`src/rtl/lsu_pkg.sv`:
```
// lsu_pkg: size encodings and FSM states shared by the load/store unit
package lsu_pkg;
    localparam logic [1:0] SZ_BYTE = 2'b00;
    localparam logic [1:0] SZ_HALF = 2'b01;
    localparam logic [1:0] SZ_WORD = 2'b10;
    typedef enum logic [1:0] {IDLE, LOAD_WAIT, RMW_WRITE} state_e;
endpackage

```
`src/rtl/lsu_byte_lane.sv`:
```
// lsu_byte_lane: lane extraction/extension for loads and lane merge for sub-word stores
module lsu_byte_lane
    import lsu_pkg::*;
(
    input  logic [31:0] word_i,
    input  logic [1:0]  lane_i,
    input  logic [1:0]  size_i,
    input  logic        unsigned_i,
    input  logic [31:0] wdata_i,
    output logic [31:0] load_o,
    output logic [31:0] merged_o
);
    logic [7:0]  b;
    logic [15:0] h;
    logic [31:0] bm, hm;
    always_comb begin
        b = lane_i == 2'd0 ? word_i[7:0] : lane_i == 2'd1 ? word_i[15:8] :
            lane_i == 2'd2 ? word_i[23:16] : word_i[31:24];
        h = lane_i[1] ? word_i[31:16] : word_i[15:0];
        bm = 32'h0000_00FF << {lane_i, 3'b000};
        hm = lane_i[1] ? 32'hFFFF_0000 : 32'h0000_FFFF;
        load_o = size_i == SZ_BYTE ? {{24{~unsigned_i & b[7]}}, b} :
                 size_i == SZ_HALF ? {{16{~unsigned_i & h[15]}}, h} : word_i;
        merged_o = size_i == SZ_BYTE ? (word_i & ~bm) | ({4{wdata_i[7:0]}} & bm) :
                   size_i == SZ_HALF ? (word_i & ~hm) | ({2{wdata_i[15:0]}} & hm) : wdata_i;
    end
endmodule

```
`src/rtl/load_store_unit.sv`:
```
// load_store_unit: MEM-stage adapter to a word-only RAM with sub-word loads and RMW stores
module load_store_unit
    import lsu_pkg::*;
#(
    parameter int DATA_WIDTH = 32,
    parameter int ADDR_WIDTH = 32
) (
    input  logic                  clk,
    input  logic                  rst_n,
    input  logic                  req_valid,
    input  logic                  req_store,
    input  logic [1:0]            req_size,
    input  logic                  req_unsigned,
    input  logic [ADDR_WIDTH-1:0] req_addr,
    input  logic [DATA_WIDTH-1:0] req_wdata,
    output logic                  stall,
    output logic                  rdata_valid,
    output logic [DATA_WIDTH-1:0] rdata,
    output logic                  misaligned,
    output logic [ADDR_WIDTH-1:0] mem_addr,
    output logic [DATA_WIDTH-1:0] mem_data,
    output logic                  mem_MemWrite,
    output logic                  mem_MemRead,
    input  logic [DATA_WIDTH-1:0] mem_q
);
    state_e                state_q, state_d;
    logic [1:0]            size_q, lane_q;
    logic                  uns_q;
    logic [DATA_WIDTH-1:0] wdata_q;
    logic [ADDR_WIDTH-1:0] waddr_q;
    logic                  idle, bad, accept, word_st, multi;
    logic [31:0]           lane_load, lane_merged;

    lsu_byte_lane u_lane (
        .word_i     (mem_q),
        .lane_i     (lane_q),
        .size_i     (size_q),
        .unsigned_i (uns_q),
        .wdata_i    (wdata_q),
        .load_o     (lane_load),
        .merged_o   (lane_merged)
    );

    always_comb begin
        idle    = state_q == IDLE;
        bad     = req_size == 2'b11 || (req_size == SZ_HALF && req_addr[0]) ||
                  (req_size == SZ_WORD && req_addr[1:0] != 2'b00);
        accept  = idle && req_valid && !bad;
        word_st = accept && req_store && req_size == SZ_WORD;
        multi   = accept && !word_st;
    end

    always_ff @(posedge clk) begin
        if (!rst_n) begin
            state_q <= IDLE;
            size_q  <= '0;
            lane_q  <= '0;
            uns_q   <= 1'b0;
            wdata_q <= '0;
            waddr_q <= '0;
        end else begin
            state_q <= state_d;
            if (idle) begin
                size_q  <= req_size;
                lane_q  <= req_addr[1:0];
                uns_q   <= req_unsigned;
                wdata_q <= req_wdata;
                waddr_q <= {req_addr[ADDR_WIDTH-1:2], 2'b00};
            end
        end
    end

    always_comb begin
        state_d = IDLE;
        if (multi) state_d = req_store ? RMW_WRITE : LOAD_WAIT;
    end

    // Everything except the address is squashed while reset is held so an abandoned RMW never writes
    always_comb begin
        mem_addr     = idle ? {req_addr[ADDR_WIDTH-1:2], 2'b00} : waddr_q;
        stall        = rst_n && multi;
        mem_MemRead  = rst_n && multi;
        mem_MemWrite = rst_n && (word_st || state_q == RMW_WRITE);
        misaligned   = rst_n && idle && req_valid && bad;
        rdata_valid  = rst_n && state_q == LOAD_WAIT;
        rdata        = rdata_valid ? lane_load : '0;
        mem_data     = !rst_n ? '0 : state_q == RMW_WRITE ? lane_merged : word_st ? req_wdata : '0;
    end
endmodule

```
`config.mk`:
```
export PLATFORM = asap7
export DESIGN_NAME = load_store_unit
export DESIGN_NICKNAME = d
export VERILOG_FILES = /design/src/rtl/lsu_pkg.sv /design/src/rtl/lsu_byte_lane.sv /design/src/rtl/load_store_unit.sv
export SDC_FILE = /design/constraint.sdc
export NUM_CORES = 1
export LEC_CHECK = 0
export ABC_AREA = 1
export BUFFER_PORTS_ARGS = -buffer_cell BUFx2_ASAP7_75t_R
export CORE_ASPECT_RATIO = 0.75
export CORE_MARGIN = 2.5
export CORE_UTILIZATION = 45
export CORNER = TC
export CTS_CLUSTER_DIAMETER = 40
export DETAILED_ROUTE_END_ITERATION = 8
export GPL_TIMING_DRIVEN = 0
export PLACE_DENSITY_LB_ADDON = 0.15
export SETUP_SLACK_MARGIN = 30.0
export SLEW_MARGIN = 20
export SYNTH_ARGS = -nofsm -noshare
export SYNTH_HDL_FRONTEND = slang
export SYNTH_HIERARCHICAL = 1
export SYNTH_MINIMUM_KEEP_SIZE = 0
export SYNTH_SLANG_ARGS = --single-unit
```
`constraint.sdc`:
```
# times in ps, capacitances in fF
create_clock -name clk -period 935 [get_ports clk]
set_input_delay 187 -clock clk [delete_from_list [all_inputs] [get_ports clk]]
set_output_delay 187 -clock clk [all_outputs]
set_load 0.5 [all_outputs]
```
== After elaboration in Yosys (flattened, before gate mapping) ==
Index checks and enable logic that the tools add are counted.

* Flip-flop bits (word level): 71
* Input port bits: 103
* Output and inout port bits: 101

* Equal/unequal tests: 8
* Shifts and indexed selects: 1
* Mux-type cells: 15
* Bitwise gates (word level): 11
* Reduce and logical (&&, ||, !) cells: 23

{| class="wikitable"
|+ Operators by type and width
! kind !! count
|-
| 32-bit 2-to-1 mux || 10
|-
| 32-bit bitwise AND || 4
|-
| 32-bit NOT || 2
|-
| 32-bit bitwise OR || 2
|-
| 8-bit by 5-bit << shifter with 32-bit output (first input constant) || 1
|-
| 8-bit 2-to-1 mux || 3
|-
| 16-bit 2-to-1 mux || 1
|-
| 1-bit logical AND || 13
|-
| 2-bit by 1-bit equality test with 1-bit output (second input constant) || 4
|-
| 2-bit equality test (second input constant) || 4
|-
| 2-bit zero test || 3
|-
| 1-bit logical OR || 3
|-
| 1-bit bitwise AND || 2
|-
| 1-bit zero test || 2
|-
| 2-bit 2-to-1 mux || 1
|-
| 2-bit AND reduction || 1
|-
| 2-bit nonzero test || 1
|-
| 1-bit NOT || 1
|}

== Depth between registers and ports, before layout ==
Gate-level depths: netlist of run 1.

* Word-level depth: 11
* Gate-level depth with buffers: 12
* Gate-level depth less buffers: 10

== Hierarchy ==
Netlist of run 1, hierarchy kept.

{| class="wikitable"
|+ Modules (own cells, without submodules)
! module !! instances !! cells each !! area each (µm²)
|-
| load_store_unit || 1 || 471 || 64.181
|-
| lsu_byte_lane || 1 || 412 || 40.489
|}

== Worst setup path after synthesis of run 1 ==
Ideal clock, no wire load.

* Path kind: input to output
* Start: input port mem_q[31]
* End: output port rdata[21]
* Arrival time: 357.3 ps
* Required time: 748.0 ps
* Slack: 390.7 ps
* Cell stages on the path: 7
* Buffers on the path: 2
* Path through: BUFx2 > NAND2x1 > AOI21x1 > BUFx4f > AOI22x1 > OAI21x1 > AND2x2

* Word-level cells in the longest chain between the ends: 6
* Elaborated cells on any way between the ends: 9
* Those cells by class: 7 x mux; 2 x bitwise

{| class="wikitable"
|+ RTL lines
! item !! line !! source
|-
| start: declaration || load_store_unit.sv:24 || <nowiki>input logic [DATA_WIDTH-1:0] mem_q</nowiki>
|-
| 8-bit 2-to-1 mux || lsu_byte_lane.sv:18 || <nowiki>lane_i == 2'd2 ? word_i[23:16] : word_i[31:24];</nowiki>
|-
| 8-bit 2-to-1 mux (2 in a row) || lsu_byte_lane.sv:17 || <nowiki>b = lane_i == 2'd0 ? word_i[7:0] : lane_i == 2'd1 ? word_i[15:8] :</nowiki>
|-
| 1-bit bitwise AND || lsu_byte_lane.sv:22 || <nowiki>load_o = size_i == SZ_BYTE ? {{24{~unsigned_i & b[7]}}, b} :</nowiki>
|-
| 32-bit 2-to-1 mux * || lsu_byte_lane.sv:22 ||
|-
| named net lane_load[21] || load_store_unit.sv:32 || <nowiki>logic [31:0] lane_load, lane_merged;</nowiki>
|-
| 32-bit 2-to-1 mux * || load_store_unit.sv:86 || <nowiki>rdata = rdata_valid ? lane_load : '0;</nowiki>
|-
| end: declaration || load_store_unit.sv:18 || <nowiki>output logic [DATA_WIDTH-1:0] rdata,</nowiki>
|}

The timed path passes the listed nets; every way through them passes the cells marked *.

== Worst setup path in the final report of run 1 ==
* Start: register size_q[0]
* End: output port mem_data[11]

* Word-level cells in the longest chain between the ends: 5
* Elaborated cells on any way between the ends: 6
* Those cells by class: 1 x eq/ne; 4 x mux; 1 x reduce/logical

{| class="wikitable"
|+ RTL lines
! item !! line !! source
|-
| start: declaration || load_store_unit.sv:27 || <nowiki>logic [1:0] size_q, lane_q;</nowiki>
|-
| start signal: assignment || load_store_unit.sv:64 || <nowiki>size_q <= req_size;</nowiki>
|-
| 2-bit by 1-bit equality test with 1-bit output || lsu_byte_lane.sv:25 || <nowiki>size_i == SZ_HALF ? (word_i & ~hm) | ({2{wdata_i[15:0]}} & hm) : wdata_i;</nowiki>
|-
| 32-bit 2-to-1 mux || lsu_byte_lane.sv:25 ||
|-
| 32-bit 2-to-1 mux * || lsu_byte_lane.sv:24 || <nowiki>merged_o = size_i == SZ_BYTE ? (word_i & ~bm) | ({4{wdata_i[7:0]}} & bm) :</nowiki>
|-
| named net lane_merged[11] || load_store_unit.sv:32 ||
|-
| 32-bit 2-to-1 mux * (2 in a row) || load_store_unit.sv:87 || <nowiki>mem_data = !rst_n ? '0 : state_q == RMW_WRITE ? lane_merged : word_st ? req_wdata : '0;</nowiki>
|-
| end: declaration || load_store_unit.sv:21 || <nowiki>output logic [DATA_WIDTH-1:0] mem_data,</nowiki>
|}

Marked as above.

==> metrics, run 1 <==
clock skew 4.01 ps; CP required 748 ps; post-synthesis cell count 883; commonest cells after routing, fill and taps aside BUFx2 (263), OA21x2 (101), AOI21x1 (92); Post-Place Cell Area 122 sq um; # Post-CTS Setup Buffers 0; top cell type's share of synthesized area 19.8%; Crit Path Class reg -> out; GR Overflow Total 0; worst-skew pair later-pin latency 64 ps; Syn Nets 986; GRT Total Usage 9.21%; Tmin final 595 ps; M3 WL 1.28 mm; die width 22.6 microns; CTS tree done; wire length on M2 1.21 mm; post-detailed-route count of antenna-violating nets 0; CTS Buffer Depth 2; initial core utilization 46.0%; Via Count 8,812; first-pass GRT wire length 4.70 mm; Tot Pwr 0.312 mW; HPWL Detailed 2.70 mm; critical path endpoint category output pin; pwr dens 2490 mW/mm^2; Synth Cell Area 105 sq um; Final Instance Area 125 sq um; CTS Root Cell BUFx4; unrepaired setup endpoints after global routing false; Area Overhead vs Synth 19.3%; IO Port Bufs 200; CP max FO 10; post-synth cell types 31; Vert. Die Dim 18.2 microns; fmax 1680 MHz; Sink Count 71; n_diodes 0; non-filler cells, final 1,195; placed cell count 1,179; Synth Flop Type DFFHQNx1; Synth area leader DFFHQNx1; post-CTS sizing 0; top area cells in the synthesized netlist DFFHQNx1 (20%), AOI21x1 (10%), OA21x2 (9.8%), NAND2x1 (4.9%), OAI21x1 (4.7%); Hold WC Path Type reg -> reg; WL M4 419 microns; number of nets in the layout 1,197; largest net degree at the start of global routing 15; average vias per placed instance 7.37; Leak Pwr 115 nW; Hold-fix buffers, CTS 0; commonest non-fill, non-tap cell in the layout BUFx2; Initial DRC Count 159; setup TNS 0 ps; Final period util 63.6%; #FFs+latches synth 71; ys async rst share 0%; Worst EP arrival 408 ps; Seq/Total Area, Yosys 19.8%; gpl congestion 0.610; Final Hold Fails 0; outcome completed; Worst setup SP type flop; max_cap viols 0; Die ar. 412 sq um; synthesized area per cell 0.119 sq um; H-tree depth 3; Total Wirelength 3.23 mm; Worst VDD drop 0.930 mV; DRT Pass-1 Iters 4; max-slew violations 0; clock slew seen by the registers of the worst setup and hold paths 26 ps; number of I/O pins 204; Residual DRC 0; share of cells above drive strength 1 50.1%; # rows 48; count of final setup violators 0; Slew Limit Headroom 72.5%; routed len/inst 2.70 microns; Syn. warnings 33; measured slew at the worst slew-check pin 87.9 ps; core box area 227 sq um; clock buffer count from CTS 9; vias in the first global route 8,047
## layer usage
metal | part of all wire [%] | track usage [%]
M2 | 37 | 20.3
M3 | 40 | 15.5
M4 | 13 | 5.06
M5 | 9.8 | 4.69
M6 | 0 | 0
M7 | 0 | 0
## power by group
| group | switching (mW) | internal [mW] | leakage (nW) |
|---|---|---|---|
| Combinational | 0.0692 | 0.0551 | 94.7 |
| Clock | 0.0384 | 0.0519 | 3.75 |
| Sequential | 0.00205 | 0.0948 | 16.1 |
## final timing paths
path	startpoint	depth (start not counted)	slack, ps	endpoint
max	size_q[0]	12	340	mem_data[11]
min	waddr_q[0]	2	69	waddr_q[0]
max reg2reg	state_q[1]	5	685	wdata_q[21]
min reg2reg	waddr_q[0]	2	69	waddr_q[0]
## synthesized netlist by cell type, types with 18 or more instances
cell type  count
AND2x2        51
AND2x4        31
AND3x1        34
AO21x1        54
AO21x2        30
AOI21x1       92
AOI22x1       29
BUFx2         63
DFFHQNx1      71
INVx1         75
NAND2x1       59
NOR2x1        47
OA21x2       101
OAI21x1       42
OR3x1         18
## worst max-delay path: stages (launching register included)
cell and delay (ps):
DFFHQNx1 51, INVx1 30, INVx1 23, NOR2x2 31, NAND2x2 18, BUFx3 30
BUFx3 35, NAND2x1 19, AOI21x1 12, AND3x1 20, AOI21x1 22, NOR3x2 21
BUFx2 24
## cell families (layout without fill, tap and decap cells)
logic type,Yosys count,count (layout),synth area share [%]
buffers and inverters,171,387,12.0
AND/OR/NAND/NOR,282,282,30.2
AO/OA/AOI/OAI,356,356,37.6
adder cells (fa/ha/maj),3,3,0.376
flip-flops,71,71,19.8
## flip-flops by register name, summed over array words and instances, names as in the netlist
| register | count |
|---|---|
| lane_q | 2 |
| size_q | 2 |
| state_q | 2 |
| uns_q | 1 |
| waddr_q | 32 |
| wdata_q | 32 |
## cell type report
type,count,area [sq um]
plain buffers,91,9.00
clock buffers,12,2.23
clock inverters,4,0.627
fillers,1334,103
inverters,80,3.60
multi-input cells,641,71.4
flip-flops and latches,71,20.7
well taps,96,2.80
repair buffers,200,14.6
## through the flow
step           hold slack, ps  worst slack (ps)  util, %
6_report                 69.4               340     54.9
5_1_grt                  71.1               318     54.9
4_1_cts                  69.5               343     54.9
3_5_place_dp             69.2               356     53.7
3_3_place_gp             69.4               357     53.7
2_1_floorplan            67.8               391        -
Power figures use the tool's default switching activity.
==> run 2, diff against run 1 <==
==> constraint.sdc (replaced) <==
# times in ps, capacitances in fF
create_clock -name clk -period 520 [get_ports clk]
set_input_delay 104 -clock clk [delete_from_list [all_inputs] [get_ports clk]]
set_output_delay 104 -clock clk [all_outputs]
set_load 0.5 [all_outputs]
==> metrics, run 2 (synthesized netlist as in run 1, its figures left out) <==
biggest regs waddr_q: 32 flops, wdata_q: 32 flops (unchanged); commonest non-fill, non-tap cell in the layout BUFx2 (unchanged); clock slew seen by the registers of the worst setup and hold paths 29 ps (was 26 ps); Initial DRC Count 150 (was 159); H-tree depth 3 (unchanged); Residual DRC 0 (unchanged); n_diodes 0 (unchanged); pwr dens 4480 mW/mm^2 (was 2490 mW/mm^2); outcome completed (unchanged); max_cap viols 0 (unchanged); Area Overhead vs Synth 20.4% (was 19.3%); Place WS 86.0 ps (was 356 ps); clock buffer count from CTS 9 (unchanged); CP required 416 ps (was 748 ps); count of final setup violators 0 (unchanged); Crit Path Class reg -> out (unchanged); clock skew 4.11 ps (was 4.01 ps); core box area 227 sq um (unchanged); CTS tree done (unchanged); CTS Buffer Depth 2 (unchanged); Sink Count 71 (unchanged); share of cells above drive strength 1 50.7% (was 50.1%); GRT Total Usage 9.24% (was 9.21%); gpl congestion 0.610 (unchanged); critical path endpoint category output pin (unchanged); Via Count 8,947 (was 8,812); fmax 2080 MHz; unrepaired setup endpoints after global routing true (was false); commonest cells after routing, fill and taps aside BUFx2 (256), OA21x2 (101), AOI21x1 (92) (was BUFx2 (263), OA21x2 (101), AOI21x1 (92)); measured slew at the worst slew-check pin 87.8 ps (was 87.9 ps); Hold WC Path Type in -> reg (was reg -> reg); Die ar. 412 sq um (unchanged); post-detailed-route count of antenna-violating nets 0 (unchanged); DRT Pass-1 Iters 4 (unchanged); Slew Limit Headroom 72.6% (was 72.5%); Worst setup SP type flop (unchanged); Total Wirelength 3.25 mm (was 3.23 mm); # rows 48 (unchanged); max-slew violations 0 (unchanged); largest net degree at the start of global routing 15 (unchanged); worst-skew pair later-pin latency 64 ps (about the same); CTS Root Cell BUFx4 (unchanged); Worst VDD drop 1.68 mV (was 0.930 mV); HPWL Detailed 2.70 mm (unchanged); Final period util 92.3%; initial core utilization 46.0% (unchanged); crit-path max cell delay 53 ps (was 51 ps); Worst EP arrival 376 ps (was 408 ps); final setup margin 39.9 ps (was 340 ps); Fill cells 1,344 (was 1,334); vias in the first global route 8,059 (was 8,047); first-pass GRT wire length 4.71 mm (was 4.70 mm); number of nets in the layout 1,205 (was 1,197); number of I/O pins 204 (unchanged); die width 22.6 microns (unchanged); setup TNS 0 ps (unchanged); average vias per placed instance 7.44 (was 7.37); IO Port Bufs 200 (unchanged); Leak Pwr 116 nW (was 115 nW); hold slack 57.3 ps (was 69.4 ps); Vert. Die Dim 18.2 microns (unchanged); critical-path cell list INVx1 -> BUFx4f -> INVx4 -> NAND2x1 -> BUFx3 -> AO21x1 -> AO21x1 -> NAND2x1 -> AND3x1 -> AOI21x1 -> NOR3x1 -> BUFx2 (was INVx1 -> INVx1 -> NOR2x2 -> NAND2x2 -> BUFx3 -> BUFx3 -> NAND2x1 -> AOI21x1 -> AND3x1 -> AOI21x1 -> NOR3x2 -> BUFx2); routed len/inst 2.70 microns (about the same); fin util 55.4% (was 54.9%); CP max FO 10 (unchanged); Slowest-stage cell, CP DFFHQNx1 (unchanged); Final Hold Fails 0 (unchanged); GR Overflow Total 0 (unchanged); Tmin final 480 ps
-- run 2: changes by cell type in the layout (fill, tap and decap cells not counted) --
cell / previous run / this run
INVx4: 0 / 1
INVx1: 75 / 74
BUFx6f: 7 / 8
NAND2x1: 59 / 58
INVx2: 3 / 4
INVx3: 3 / 2
BUFx2: 263 / 256
BUFx4f: 4 / 8
BUFx3: 8 / 18
NAND2x2: 2 / 3
-- run 2: where the power goes --
group	leakage [nW]	switching, mW	internal (mW)
registers	16.1	0.00372	0.171
clock network	3.75	0.0694	0.0933
logic	96.4	0.125	0.102
total	116	0.198	0.365
-- run 2: final timing paths --
kind,start,to,slack [ps],cells past startpoint
worst max-delay path,lane_q[0],mem_data[20],40,12
worst min-delay path,req_unsigned,uns_q,57,2
worst max register to register,state_q[1],wdata_q[26],270,5
worst min register to register,waddr_q[0],waddr_q[0],69,2
-- run 2: cell type report --
| cell class | count | area, sq um | area share (%) |
|---|---|---|---|
| Clock inverter | 4 | 0.627 | 0.498 |
| Clock buffer | 12 | 2.23 | 1.77 |
| Tap cell | 96 | 2.80 | 2.22 |
| Timing Repair Buffer | 208 | 15.3 | 12.2 |
| Sequential cell | 71 | 20.7 | 16.4 |
| Buffer | 91 | 9.21 | 7.31 |
| Inverter | 80 | 3.63 | 2.88 |
| Multi-Input combinational cell | 641 | 71.4 | 56.7 |
-- run 2: layer usage --
layer | part of all wire (%) | wire length [microns] | GRT usage, % | up-vias
M7 | 0 | 0 | 0 | -
M6 | 0 | 0 | 0 | 0
M5 | 9.7 | 316 | 4.69 | 0
M4 | 13 | 426 | 5.06 | 196
M3 | 40 | 1300 | 15.6 | 662
M2 | 37 | 1210 | 20.3 | 4699
M1 | - | - | - | 3390
-- run 2: metrics by stage --
step | cells | total power [mW] | area, sq um
after floorplan | 883 | 0.356 | 105
after global placement | 1179 | 0.403 | 122
after detailed placement | 1179 | 0.404 | 122
after CTS | 1197 | 0.563 | 125
after global routing | 1203 | 0.582 | 126
final | 1203 | 0.564 | 126
-- run 2: timing repair --
action                                 in CTS  in global routing
hold buffers                                0                  0
setup endpoints to repair                  21                 29
pin swaps                                   1                  0
setup buffers                               2                  6
endpoints found under the hold margin       0                  0
resized for setup                           4                 10
-- run 2: critical path, delay by kind of cell, from the launching register on --
family	cells	cell delay, ps
flip-flops	1	53
AND/OR/NAND/NOR	4	72
buffers and inverters	5	110
AO/OA/AOI/OAI	3	68
